$ cat config.mk
export PLATFORM = ihp-sg13g2
export DESIGN_NAME = branch_sequencer
export DESIGN_NICKNAME = d
export VERILOG_FILES = /design/src/rtl/branch_pkg.sv /design/src/rtl/branch_field_decode.sv /design/src/rtl/branch_sequencer.sv
export SDC_FILE = /design/constraint.sdc
export NUM_CORES = 1
export LEC_CHECK = 0
export ABC_AREA = 1
export BUFFER_PORTS_ARGS = -buffer_cell sg13g2_buf_4
export CORE_UTILIZATION = 40
export DETAILED_ROUTE_END_ITERATION = 7
export PLACE_DENSITY = 0.71
export SETUP_SLACK_MARGIN = 0.3
export SYNTH_ARGS = -nofsm -noshare
export SYNTH_HDL_FRONTEND = slang
export SYNTH_SLANG_ARGS = --single-unit
$ cat constraint.sdc
create_clock -name clock -period 2.49 [get_ports clock]
set_clock_uncertainty 0.05 [all_clocks]
set_input_delay 0.498 -clock clock [delete_from_list [all_inputs] [get_ports clock]]
set_output_delay 0.498 -clock clock [all_outputs]
set_load 0.1 [all_outputs]
$ cat src/rtl/branch_pkg.sv
// Shared definitions for the conditional-branch sequencer: instruction field
// positions, the default branch opcode and the control-step state encoding.
package branch_pkg;

    localparam int OP_MSB = 31;
    localparam int OP_LSB = 27;
    localparam int RA_MSB = 26;
    localparam int RA_LSB = 23;
    localparam int C2_MSB = 20;
    localparam int C2_LSB = 19;
    localparam int C_MSB  = 18;
    localparam int C_LSB  = 0;

    localparam logic [OP_MSB-OP_LSB:0] BR_OPCODE_DEFAULT = 5'b10010;

    typedef enum logic [2:0] {
        S_IDLE,
        S_CON,
        S_PCY,
        S_ADD,
        S_PCLD,
        S_DONE
    } state_t;

    // One control step's worth of bus/register strobes (pc_in excluded: it also needs con_q).
    typedef struct packed {
        logic gra_rout;
        logic pc_out;
        logic y_in;
        logic c_out;
        logic add_op;
        logic z_in;
        logic zlo_out;
    } strobes_t;

endpackage

$ cat src/rtl/branch_field_decode.sv
// Combinational field extraction from the latched branch instruction:
// condition code, Ra select and the sign-extended C offset.
module branch_field_decode
    import branch_pkg::*;
(
    input  logic [31:0] ir_q,
    output logic [1:0]  c2,
    output logic [3:0]  ra_sel,
    output logic [31:0] c_sext
);

    assign c2     = ir_q[C2_MSB:C2_LSB];
    assign ra_sel = ir_q[RA_MSB:RA_LSB];
    assign c_sext = {{(31 - C_MSB){ir_q[C_MSB]}}, ir_q[C_MSB:C_LSB]};

    // Opcode and bits 22:21 are not needed once the instruction is in the sequencer.
    logic unused_bits;
    assign unused_bits = ^{ir_q[OP_MSB:OP_LSB], ir_q[22:21]};

endmodule

$ cat src/rtl/branch_sequencer.sv
// Control-step sequencer for conditional branches: latches CON, drives the
// PC + sext(C) datapath strobes, loads PC only when taken, counts taken branches.
module branch_sequencer
    import branch_pkg::*;
#(
    parameter logic [4:0] BR_OPCODE      = BR_OPCODE_DEFAULT,
    parameter bit         SKIP_NOT_TAKEN = 1'b1,
    parameter int         CNT_W          = 16
) (
    input  logic             clock,
    input  logic             reset_n,
    input  logic             start,
    input  logic [31:0]      ir,
    input  logic             con_d,
    output logic [1:0]       c2,
    output logic [3:0]       ra_sel,
    output logic             gra_rout,
    output logic             pc_out,
    output logic             y_in,
    output logic             c_out,
    output logic             add_op,
    output logic             z_in,
    output logic             zlo_out,
    output logic             pc_in,
    output logic [31:0]      c_sext,
    output logic             con_q,
    output logic             busy,
    output logic             done,
    output logic [CNT_W-1:0] taken_count
);

    state_t      state_q;
    state_t      state_d;
    logic [31:0] ir_q;
    strobes_t    strb;
    logic        accept;

    assign accept = (state_q == S_IDLE) && start && (ir[OP_MSB:OP_LSB] == BR_OPCODE);

    // NOTE: state is updated with non-blocking assignments so every register
    // samples the pre-edge values of the others, exactly like the hardware.
    always_ff @(posedge clock or negedge reset_n) begin
        if (!reset_n) begin
            state_q     <= S_IDLE;
            ir_q        <= '0;
            con_q       <= 1'b0;
            taken_count <= '0;
        end else begin
            state_q <= state_d;
            if (accept) begin
                ir_q <= ir;
            end
            if (state_q == S_CON) begin
                con_q <= con_d;
            end
            if (state_q == S_PCLD && con_q) begin
                taken_count <= taken_count + CNT_W'(1);
            end
        end
    end

    // NOTE: every output of this block gets a default before the case, so no
    // path leaves a signal unassigned and no latch is inferred.
    always_comb begin
        state_d = state_q;
        strb    = '0;
        busy    = 1'b1;
        done    = 1'b0;
        unique case (state_q)
            S_IDLE: begin
                busy = 1'b0;
                if (accept) begin
                    state_d = S_CON;
                end
            end
            S_CON: begin
                strb.gra_rout = 1'b1;
                // con_d is live this cycle; con_q only holds it from the next edge.
                state_d = (SKIP_NOT_TAKEN && !con_d) ? S_DONE : S_PCY;
            end
            S_PCY: begin
                strb.pc_out = 1'b1;
                strb.y_in   = 1'b1;
                state_d     = S_ADD;
            end
            S_ADD: begin
                strb.c_out  = 1'b1;
                strb.add_op = 1'b1;
                strb.z_in   = 1'b1;
                state_d     = S_PCLD;
            end
            S_PCLD: begin
                strb.zlo_out = 1'b1;
                state_d      = S_DONE;
            end
            S_DONE: begin
                done    = 1'b1;
                state_d = S_IDLE;
            end
            default: begin
                state_d = S_IDLE;
            end
        endcase
    end

    assign gra_rout = strb.gra_rout;
    assign pc_out   = strb.pc_out;
    assign y_in     = strb.y_in;
    assign c_out    = strb.c_out;
    assign add_op   = strb.add_op;
    assign z_in     = strb.z_in;
    assign zlo_out  = strb.zlo_out;
    assign pc_in    = (state_q == S_PCLD) && con_q;

    branch_field_decode u_decode (
        .ir_q   (ir_q),
        .c2     (c2),
        .ra_sel (ra_sel),
        .c_sext (c_sext)
    );

endmodule

==> results.md, run 1 <==
- Total Routing Usage GR: 5.88%
- Synth Area per Inst: 21.7 µm²
- Vias in the first global route: 1504
- Critical-path cell list: inv_4, nor3_2, inv_2, nor2_2, buf_4
- Post-cts resize count: 0
- Register area share after synthesis: 62.3%
- Min-delay worst type: reg -> reg
- Starting Density: 41.6%
- Fin. Hold Viols: 0
- Final Cycle Share: 64.6%
- Power Dens Cells: 602 nW/µm²
- Fin cells: 264
- DP Wirelength: 5800 µm
- Status: complete, no violations
- CP Buf/Inv Count: 3
- Setup crit end kind: output port
- Max-fanout violation count: 0
- TritonCTS Buffers: 9
- Clock tree sinks: 45
- Initial antenna violation count: 0
- Diodes inserted: 0
- Final hold slack: 0.237 ns
- Total wire length: 6870 µm
- Slowest CP cell: dfrbpq_1
- Nets: 299
- DIE AREA: 16600 µm²
- Max Root-Sink Buffers: 2
- Critical path data arrival time: 1.06 ns
- Total internal power: 1730 µW
- Via/cell ratio: 5.00
- Final setup viols: 0
- First-pass DRT Iterations: 4
- DRC Markers: 0
- Seq pwr share: 42.7%
- #FFs+latches synth: 45
- Setup Fix Bufs, Post-CTS: 0
- Reg clk slew, reported paths: 0.05 ns
- Core box area: 8490 µm²
- Fmax: 621 MHz
- CTS tree: built
- CP Max Fanout: 7
- Max_slew headroom: 86.0%
- Unrepaired setup endpoints after global routing: false
- DRT antenna net count: 0
- Largest net degree at the start of global routing: 9
- Sw frac: 42.9%
- Tap cells: 0
- Leak: 0.259 µW
- Period minus WS final: 1.61 ns
- Pre-CTS WS: 0.767 ns
- Metal2 WL: 3520 µm
- Clk pwr share: 9.5%
- Critical path's top delay family: buffers and inverters
- Port Buffers: 98
- CTS Hold Bufs: 0
- Vert. Die Dim: 129 µm
- Total Neg Setup Slack: 0 ns
- GRT Residual Overflow: 0
- Worst setup margin: 0.881 ns
- GP Congestion: 0.536
- Die width: 129 µm
- Area Growth Syn to Fin: 42.3%
- Hold Crit Start: taken_count[15]$_DFFE_PN0P_
- Mapped Area: 3540 µm²
- Reg2Reg Launch Point: state_q[0]$_DFFE_PN0P_
- Critical Path Source: state_q[2]$_DFFE_PN0P_
- Metal3 WL: 3330 µm
- Final Max Slew Viols: 0
- Hold path cells: 1
- Peak supply drop: 0.00475 V
- Root Buffer: buf_4
- DR WL/cell: 26.0 µm
- CP required: 1.94 ns
- Clk Latency, worst-skew pair: 0.22 ns
- H-tree levels: 3
- Fraction of layout cells with a size suffix above 1: 45.5%
- Max-cap viol count: 0
- Reg2reg setup slack: 1.05 ns
- First DRT Iteration DRCs: 29
- # rows: 24
- First-pass GRT wire length: 10400 µm
- Dpl cells: 252
- Synth unique cells: 25
- Slew @ Worst Pin: 0.350 ns
- Type of origin of the critical path: flip-flop
- CP max stage delay: 0.23 ns
- Net count after synthesis: 199
- Combinational power share: 47.8%
- R2R cell count: 6
- Post-synthesis cell count: 163
- Worst R2R End: ir_q[3]$_DFFE_PN0P_
- Synth Warn #: 1
- Worst Hold Path EP: taken_count[15]$_DFFE_PN0P_
- Io pins: 101
- P_sw: 1300 µW
- Detailed-route via count: 1319
- Setup Crit Path Kind: reg -> out
- Metal4 WL: 22 µm
[stage by stage]
step                      total power (µW)  utilization, %  area [µm²]
after floorplan                       2380               -        3540
after global placement                2760            57.5        4880
after detailed placement              2770            57.5        4880
after CTS                             3060            59.3        5030
after global routing                  3130            59.3        5030
final                                 3030            59.3        5030
[worst max-delay path by stage]
stage	to	slack (ns)	depth (start not counted)
6_report	pc_in	0.88	5
2_1_floorplan	taken_count[8]$_DFFE_PN0P_	0.45	10
3_5_place_dp	ir_q[3]$_DFFE_PN0P_	0.77	6
3_3_place_gp	ir_q[18]$_DFFE_PN0P_	0.75	6
4_1_cts	pc_in	0.87	5
5_1_grt	pc_in	0.79	5
[power by group through the flow]
stage | Sequential [µW] | Combinational [µW] | Clock [µW]
5_1_grt | 1310 | 1500 | 324
3_5_place_dp | 1310 | 1460 | 0
4_1_cts | 1300 | 1460 | 297
3_3_place_gp | 1310 | 1450 | 0
6_report | 1290 | 1450 | 287
2_1_floorplan | 1800 | 585 | 0
[worst register-to-register path: stages (launching register included)]
cell      delay, ns
dfrbpq_1       0.20
inv_1          0.10
nand2_1        0.08
nor2_1         0.11
nand3_1        0.33
buf_1          0.26
mux2_1         0.18
[layout make-up]
| class | count | area [µm²] |
|---|---|---|
| clock buffer | 9 | 131 |
| clock inverter | 3 | 16.3 |
| fill | 443 | 3460 |
| inverter | 15 | 88.9 |
| multi-input combinational | 84 | 1100 |
| sequential | 45 | 2200 |
| timing repair buffer | 108 | 1500 |
[synthesized netlist by cell type (all sizes together)]
cell type | count | share of area (%)
a21oi | 1 | 0.26
a22oi | 1 | 0.31
buf | 19 | 4.4
dfrbpq | 45 | 62
inv | 15 | 2.5
mux2 | 25 | 13
nand2 | 15 | 3.3
nand2b | 1 | 0.26
nand3 | 4 | 1.0
nand3b | 1 | 0.36
nand4 | 2 | 0.62
nor2 | 5 | 1.2
nor2b | 5 | 1.5
nor3 | 8 | 2.9
o21ai | 2 | 0.51
xnor2 | 10 | 4.1
xor2 | 4 | 1.6
[sequential cells by signal, indices dropped and copies added (netlist names)]
name and count:
con_q 1, ir_q 25, taken_count 16, state_q 3
[per-layer routing]
metal	GRT usage [%]	part of all wire, %	up-vias
Metal1	-	-	752
Metal2	14.2	51	561
Metal3	9.79	49	6
Metal4	0	0.32	0
Metal5	0	0	-
[logic make-up (layout without fill, tap and decap cells)]
| group | count (synthesis) | after routing | share of synthesized area, % |
|---|---|---|---|
| xor+xnor | 14 | 14 | 5.75 |
| mux | 25 | 25 | 12.8 |
| simple gates | 41 | 41 | 11.1 |
| compound gates | 4 | 4 | 1.08 |
| flops | 45 | 45 | 62.3 |
| buf+inv | 34 | 135 | 6.88 |
[placed cells by master (no fill, tap or decap), drive strengths merged, types with 2 or more instances in the layout]
| master | synthesis | layout |
|---|---|---|
| nor2 | 5 | 5 |
| mux2 | 25 | 25 |
| nor3 | 8 | 8 |
| buf | 19 | 117 |
| inv | 15 | 18 |
| nor2b | 5 | 5 |
| nand2 | 15 | 15 |
| dfrbpq | 45 | 45 |
| xor2 | 4 | 4 |
| nand4 | 2 | 2 |
| nand3 | 4 | 4 |
| xnor2 | 10 | 10 |
| o21ai | 2 | 2 |
(Power assumes the default switching activity.)
==> inputs of run 2 (changes only) <==
--- a/config.mk
+++ b/config.mk
@@ -5,7 +5,7 @@
 export SDC_FILE = /design/constraint.sdc
 export NUM_CORES = 1
 export LEC_CHECK = 0
-export ABC_AREA = 1
+export ABC_AREA = 0
 export BUFFER_PORTS_ARGS = -buffer_cell sg13g2_buf_4
 export CORE_UTILIZATION = 40
 export DETAILED_ROUTE_END_ITERATION = 7
==> constraint.sdc (replaced) <==
create_clock -name clock -period 1.7 [get_ports clock]
set_clock_uncertainty 0.05 [all_clocks]
set_input_delay 0.34 -clock clock [delete_from_list [all_inputs] [get_ports clock]]
set_output_delay 0.34 -clock clock [all_outputs]
set_load 0.1 [all_outputs]
==> run 2 against run 1 <==
Via count grew 3.2%. First-iteration DRC count rose by 41%. Register-to-register slack got worse by 0.62 ns. Clock power grew 63%. Global-route usage rose by 0.14 points. Worst hold slack got worse by 0.0032 ns.
==> results.md, run 2 <==
- Status: complete, no violations (unchanged)
- Commonest non-fill, non-tap cell in the layout: buf_4 (unchanged)
- Tap cells: 0 (unchanged)
- Leak: 0.256 µW (was 0.259 µW)
- Slew @ Worst Pin: 0.260 ns (was 0.350 ns)
- Top-area cell type share of the netlist area: 61.7% (was 62.3%)
- Unrepaired setup endpoints after global routing: true (was false)
- Total Neg Setup Slack: 0 ns (unchanged)
- Detailed-route via count: 1361 (was 1319)
- DRT antenna net count: 0 (unchanged)
- Final Max Slew Viols: 0 (unchanged)
- Critical path data arrival time: 0.95 ns (was 1.06 ns)
- Register area share after synthesis: 61.7% (was 62.3%)
- DRC Markers: 0 (unchanged)
- Worst setup margin: 0.365 ns (was 0.881 ns)
- Hold Crit Start: taken_count[15]$_DFFE_PN0P_ (unchanged)
- Type of origin of the critical path: flip-flop (unchanged)
- Setup Crit Path Kind: reg -> out (unchanged)
- Final hold slack: 0.233 ns (was 0.237 ns)
- Leading registers by flop count: ir_q x25, taken_count x16, state_q x3 (unchanged)
- Setup crit end kind: output port (unchanged)
- Fmax: 749 MHz
- Max_slew headroom: 89.6% (was 86.0%)
- GP Congestion: 0.473 (was 0.536)
- Largest Register: ir_q (unchanged)
- Reg2Reg Launch Point: state_q[0]$_DFFE_PN0P_ (unchanged)
- Synth cell count leaders: dfrbpq_1, mux2_1, buf_1 (unchanged)
- Synth Area per Inst: 21.9 µm² (was 21.7 µm²)
- CP Buf/Inv Count: 2 (was 3)
- Post-synthesis cell count: 163 (unchanged)
- Vert. Die Dim: 130 µm (was 129 µm)
- Clock tree sinks: 45 (unchanged)
- First DRT Iteration DRCs: 41 (was 29)
- Mapped Area: 3570 µm² (was 3540 µm²)
- Root Buffer: buf_4 (unchanged)
- TritonCTS Buffers: 9 (unchanged)
- Port Buffers: 98 (unchanged)
- First-pass GRT wire length: 10700 µm (was 10400 µm)
- Final setup viols: 0 (unchanged)
- Main synth FF type: dfrbpq_1 (unchanged)
- Critical-path cell list: inv_1, nand2_1, nor2_2, buf_4 (was inv_4, nor3_2, inv_2, nor2_2, buf_4)
- Final Cycle Share: 78.5%
- Post-synth top area cell: dfrbpq_1 (unchanged)
- CTS tree: built (unchanged)
- GRT Residual Overflow: 0 (unchanged)
- Peak supply drop: 0.00667 V (was 0.00475 V)
- Total wire length: 7290 µm (was 6870 µm)
- First-pass DRT Iterations: 2 (was 4)
- Critical Path Source: state_q[2]$_DFFE_PN0P_ (unchanged)
- Fraction of layout cells with a size suffix above 1: 43.9% (was 45.5%)
- Min-delay worst type: reg -> reg (unchanged)
- Pre-CTS WS: 0.113 ns (was 0.767 ns)
- Initial antenna violation count: 0 (unchanged)
- H-tree levels: 3 (unchanged)
- CP Max Fanout: 7 (unchanged)
- Max-cap viol count: 0 (unchanged)
- Most frequent cells in the layout: buf_4, dfrbpq_1, mux2_1 (unchanged)
- Via/cell ratio: 5.02 (was 5.00)
- Max reg flops: 25 (unchanged)
- Synth unique cells: 24 (was 25)
- Largest net degree at the start of global routing: 9 (unchanged)
- Reg clk slew, reported paths: 0.05 ns (about the same)
- Vias in the first global route: 1532 (was 1504)
- Net count after synthesis: 199 (unchanged)
- Max-fanout violation count: 0 (unchanged)
- # rows: 24 (unchanged)
- Clk Latency, worst-skew pair: 0.23 ns (was 0.22 ns)
- Area Growth Syn to Fin: 43.5% (was 42.3%)
- CP required: 1.31 ns (was 1.94 ns)
- Synth Warn #: 1 (unchanged)
- Most common cell in the synthesized netlist: dfrbpq_1 (unchanged)
- Io pins: 101 (unchanged)
- Core box area: 8530 µm² (was 8490 µm²)
- Fin. Hold Viols: 0 (unchanged)
- Power Dens Cells: 904 nW/µm² (was 602 nW/µm²)
- Slowest CP cell: dfrbpq_1 (unchanged)
- Critical path's top delay family: buffers and inverters (unchanged)
- Diodes inserted: 0 (unchanged)
- Total Routing Usage GR: 6.02% (was 5.88%)
- DIE AREA: 16800 µm² (was 16600 µm²)
- Starting Density: 41.9% (was 41.6%)
- #FFs+latches synth: 45 (unchanged)
- DP Wirelength: 5970 µm (was 5800 µm)
- Synth top area cells: dfrbpq_1, mux2_1, xnor2_1, buf_1, xor2_1 (was dfrbpq_1, mux2_1, xnor2_1, buf_1, nand2_1)
- CP max stage delay: 0.24 ns (was 0.23 ns)
- Die width: 130 µm (was 129 µm)
- Period minus WS final: 1.34 ns
- Max Root-Sink Buffers: 2 (unchanged)
- DR WL/cell: 26.9 µm (was 26.0 µm)
- Nets: 302 (was 299)
-- run 2: kinds of logic (layout without fill, tap and decap cells) --
| logic type | count (synthesis) | in the layout | share of synthesized area (%) |
|---|---|---|---|
| xor+xnor | 16 | 16 | 6.50 |
| mux | 26 | 26 | 13.2 |
| buf+inv | 33 | 141 | 7.51 |
| simple gates | 37 | 37 | 9.49 |
| flops | 45 | 45 | 61.7 |
| compound gates | 6 | 6 | 1.62 |
-- run 2: power by group --
part / internal (µW) / switching (µW)
logic: 606 / 1630
registers: 1800 / 125
clock network: 226 / 242
total: 2640 / 2000
-- run 2: cell type report --
type | instances | area (µm²)
clock buffers | 13 | 160
flip-flops and latches | 45 | 2210
clock inverters | 3 | 16.3
multi-input cells | 85 | 1110
inverters | 11 | 59.9
repair buffers | 114 | 1570
fillers | 447 | 3410
-- run 2: worst paths after layout --
path                       cells past startpoint                     endpoint  slack (ns)
hold / removal                                 1  taken_count[15]$_DFFE_PN0P_        0.23
hold reg to reg                                1  taken_count[15]$_DFFE_PN0P_        0.23
max in group asynchronous                      3   taken_count[2]$_DFFE_PN0P_        0.86
setup reg to reg                               6          ir_q[8]$_DFFE_PN0P_        0.43
setup / recovery                               4                         y_in        0.36
min in group asynchronous                      1         ir_q[11]$_DFFE_PN0P_        0.25
-- run 2: through the flow --
stage               util, %  std cells  instance area, µm²  total power, µW
detailed placement     57.7        254                4920             4180
CTS                    59.7        270                5100             4650
finish                 60.1        271                5130             4640
floorplan                 -        163                3610             3590
global route           60.1        271                5130             4780
global placement       57.6        253                4920             4160
-- run 2: layer usage --
| layer | up-vias | routed length (µm) | track usage [%] | share of wire, % |
|---|---|---|---|---|
| Metal1 | 768 | - | - | - |
| Metal3 | 0 | 3750 | 10.5 | 51 |
| Metal2 | 593 | 3540 | 14.0 | 49 |
| Metal4 | 0 | 0 | 0 | 0 |
| Metal5 | - | 0 | 0 | 0 |
-- run 2: timing repair --
item	in CTS	in global routing
hold endpoints to repair	0	0
setup buffers	0	1
hold buffers	0	0
gates resized for setup	0	3
setup endpoints to repair	0	17
==> inputs of run 3 (changes only) <==
==> constraint.sdc (replaced) <==
create_clock -name clock -period 1.34 [get_ports clock]
set_clock_uncertainty 0.05 [all_clocks]
set_input_delay 0.268 -clock clock [delete_from_list [all_inputs] [get_ports clock]]
set_output_delay 0.268 -clock clock [all_outputs]
set_load 0.1 [all_outputs]
==> run 3 against run 2 <==
Total power rose by 41%. Sequential cell count did not move. Combinational power rose by 57%. Core utilization rose by 11 points. Routed wire length rose by 18%. Sequential power rose by 27%. Via count rose by 11%. Register-to-register slack got worse by 0.24 ns. Critical endpoint is now pc_in.
==> results.md, run 3 (synthesis gave the netlist of run 2 again) <==
- Total Neg Setup Slack: 0 ns (unchanged)
- Pre-CTS WS: 0.0300 ns (was 0.113 ns)
- Total wire length: 8630 µm (was 7290 µm)
- CP required: 1.02 ns (was 1.31 ns)
- Max Root-Sink Buffers: 2 (unchanged)
- CTS Hold Bufs: 0 (unchanged)
- Diodes inserted: 0 (unchanged)
- DRC Markers: 0 (unchanged)
- DIE AREA: 16800 µm² (unchanged)
- Total internal power: 3840 µW (was 2640 µW)
- Reg clk slew, reported paths: 0.05 ns (about the same)
- H-tree levels: 3 (unchanged)
- Status: complete, no violations (unchanged)
- Slowest CP cell: dfrbpq_2 (was dfrbpq_1)
- Seq pwr share: 37.4% (was 41.6%)
- Largest Register: ir_q (unchanged)
- Fin util: 71.5% (was 60.1%)
- # rows: 24 (unchanged)
- DP Wirelength: 6040 µm (was 5970 µm)
- Combinational power share: 53.7% (was 48.3%)
- GP Congestion: 0.491 (was 0.473)
- DR WL/cell: 28.1 µm (was 26.9 µm)
- Peak supply drop: 0.0118 V (was 0.00667 V)
- Nets: 339 (was 302)
- CP Max Fanout: 5 (was 7)
- CP max stage delay: 0.22 ns (was 0.24 ns)
- First DRT Iteration DRCs: 93 (was 41)
- Max reg flops: 25 (unchanged)
- Type of origin of the critical path: flip-flop (unchanged)
- Critical path data arrival time: 0.84 ns (was 0.95 ns)
- Worst setup margin: 0.185 ns (was 0.365 ns)
- Slew @ Worst Pin: 0.214 ns (was 0.260 ns)
- P_sw: 2710 µW (was 2000 µW)
- Most frequent cells in the layout: buf_4, buf_1, dfrbpq_1 (was buf_4, dfrbpq_1, mux2_1)
- Clock tree sinks: 45 (unchanged)
- Port Buffers: 98 (unchanged)
- Area Growth Syn to Fin: 70.7% (was 43.5%)
- Period minus WS final: 1.15 ns
- Core box area: 8530 µm² (unchanged)
- Starting Density: 41.9% (unchanged)
- Metal2 WL: 5270 µm (was 3540 µm)
- Clk Latency, worst-skew pair: 0.22 ns (was 0.23 ns)
- Fill cells: 358 (was 447)
- Metal4 WL: 14 µm (was 0 µm)
- Die width: 130 µm (unchanged)
- TritonCTS Buffers: 9 (unchanged)
- Reg2reg setup slack: 0.19 ns (was 0.43 ns)
- Fin. Hold Viols: 0 (unchanged)
- DR top layer: Metal4 (was Metal3)
- Initial antenna violation count: 0 (unchanged)
- Setup Crit Path Kind: reg -> out (unchanged)
- Detailed-route via count: 1514 (was 1361)
- Max-cap viol count: 0 (unchanged)
- First-pass GRT wire length: 11900 µm (was 10700 µm)
- Unrepaired setup endpoints after global routing: true (unchanged)
- Max-fanout violation count: 0 (unchanged)
- Final Cycle Share: 86.2%
- First-pass DRT Iterations: 4 (was 2)
- Io pins: 101 (unchanged)
- Fraction of layout cells with a size suffix above 1: 52.1% (was 43.9%)
- Critical path's top delay family: simple AND/OR/NAND/NOR gates (was buffers and inverters)
- Final setup viols: 0 (unchanged)
- Setup crit end kind: output port (unchanged)
- Sw frac: 41.4% (was 43.1%)
- Fmax: 866 MHz
- Final hold slack: 0.186 ns (was 0.233 ns)
- Critical-path cell list: nor2_2, and2_2, buf_16 (was inv_1, nand2_1, nor2_2, buf_4)
- Total Routing Usage GR: 6.57% (was 6.02%)
- Leak: 0.225 µW (was 0.256 µW)
- Power Dens Cells: 1080 nW/µm² (was 904 nW/µm²)
- Final Max Slew Viols: 0 (unchanged)
- GRT Residual Overflow: 0 (unchanged)
- Vert. Die Dim: 130 µm (unchanged)
- Metal3 WL: 3350 µm (was 3750 µm)
- CP Buf/Inv Count: 1 (was 2)
- DRT antenna net count: 0 (unchanged)
- Commonest non-fill, non-tap cell in the layout: buf_4 (unchanged)
- Via/cell ratio: 4.93 (was 5.02)
- Tap cells: 0 (unchanged)
- Root Buffer: buf_4 (unchanged)
- CTS tree: built (unchanged)
- Max_slew headroom: 91.5% (was 89.6%)
- Vias in the first global route: 1656 (was 1532)
- Min-delay worst type: in -> reg (was reg -> reg)
- Leading registers by flop count: ir_q x25, taken_count x16, state_q x3 (unchanged)
- Clk pwr share: 8.9% (was 10.1%)
- Largest net degree at the start of global routing: 9 (unchanged)
## run 3: path summary, 6_finish.rpt
kind | start | to | cells after the start
setup / recovery | state_q[1]$_DFFE_PN0P_ | pc_in | 3
hold / removal | ir[9] | ir_q[9]$_DFFE_PN0P_ | 2
setup reg to reg | state_q[0]$_DFFE_PN0P_ | con_q$_DFFE_PN0P_ | 9
hold reg to reg | taken_count[15]$_DFFE_PN0P_ | taken_count[15]$_DFFE_PN0P_ | 1
max in group asynchronous | reset_n | con_q$_DFFE_PN0P_ | 3
min in group asynchronous | reset_n | ir_q[19]$_DFFE_PN0P_ | 1
## run 3: metrics by stage
stage / total power [µW] / instances / area (µm²)
2_1_floorplan: 4660 / 163 / 3780
3_3_place_gp: 5320 / 256 / 4990
3_5_place_dp: 5340 / 256 / 4990
4_1_cts: 6270 / 303 / 5700
5_1_grt: 6760 / 307 / 6100
6_report: 6560 / 307 / 6100
## run 3: final cells by class
class | instances | area (µm²) | area share (%)
flip-flops and latches | 45 | 2230 | 36.6
repair buffers | 151 | 2440 | 40.1
clock inverters | 3 | 16.3 | 0.268
inverters | 11 | 65.3 | 1.07
multi-input cells | 85 | 1190 | 19.5
clock buffers | 12 | 152 | 2.50
## run 3: what timing repair did
| item | in CTS | in global routing |
|---|---|---|
| setup buffers | 32 | 4 |
| resized for setup | 39 | 30 |
| endpoints found under the setup margin | 53 | 65 |
| pin swaps | 14 | 13 |
## run 3: metal layers
metal	vias up	track usage (%)
Metal5	-	0
Metal4	0	0
Metal3	6	9.50
Metal2	659	17.8
Metal1	849	-
## run 3: power groups by stage
| stage | Sequential (µW) | Clock (µW) | Combinational, µW |
|---|---|---|---|
| finish | 2450 | 584 | 3520 |
| global route | 2480 | 649 | 3630 |
| CTS | 2440 | 597 | 3230 |
| detailed placement | 2500 | 0 | 2830 |
| global placement | 2490 | 0 | 2820 |
| floorplan | 3470 | 0 | 1190 |
## run 3: worst register-to-register path, delay by kind of cell, from the launching register on
family                 cells  stage delay [ns]
buffers and inverters      6             0.45
multiplexers               1             0.15
flip-flops                 1             0.21
AND/OR/NAND/NOR            2             0.18
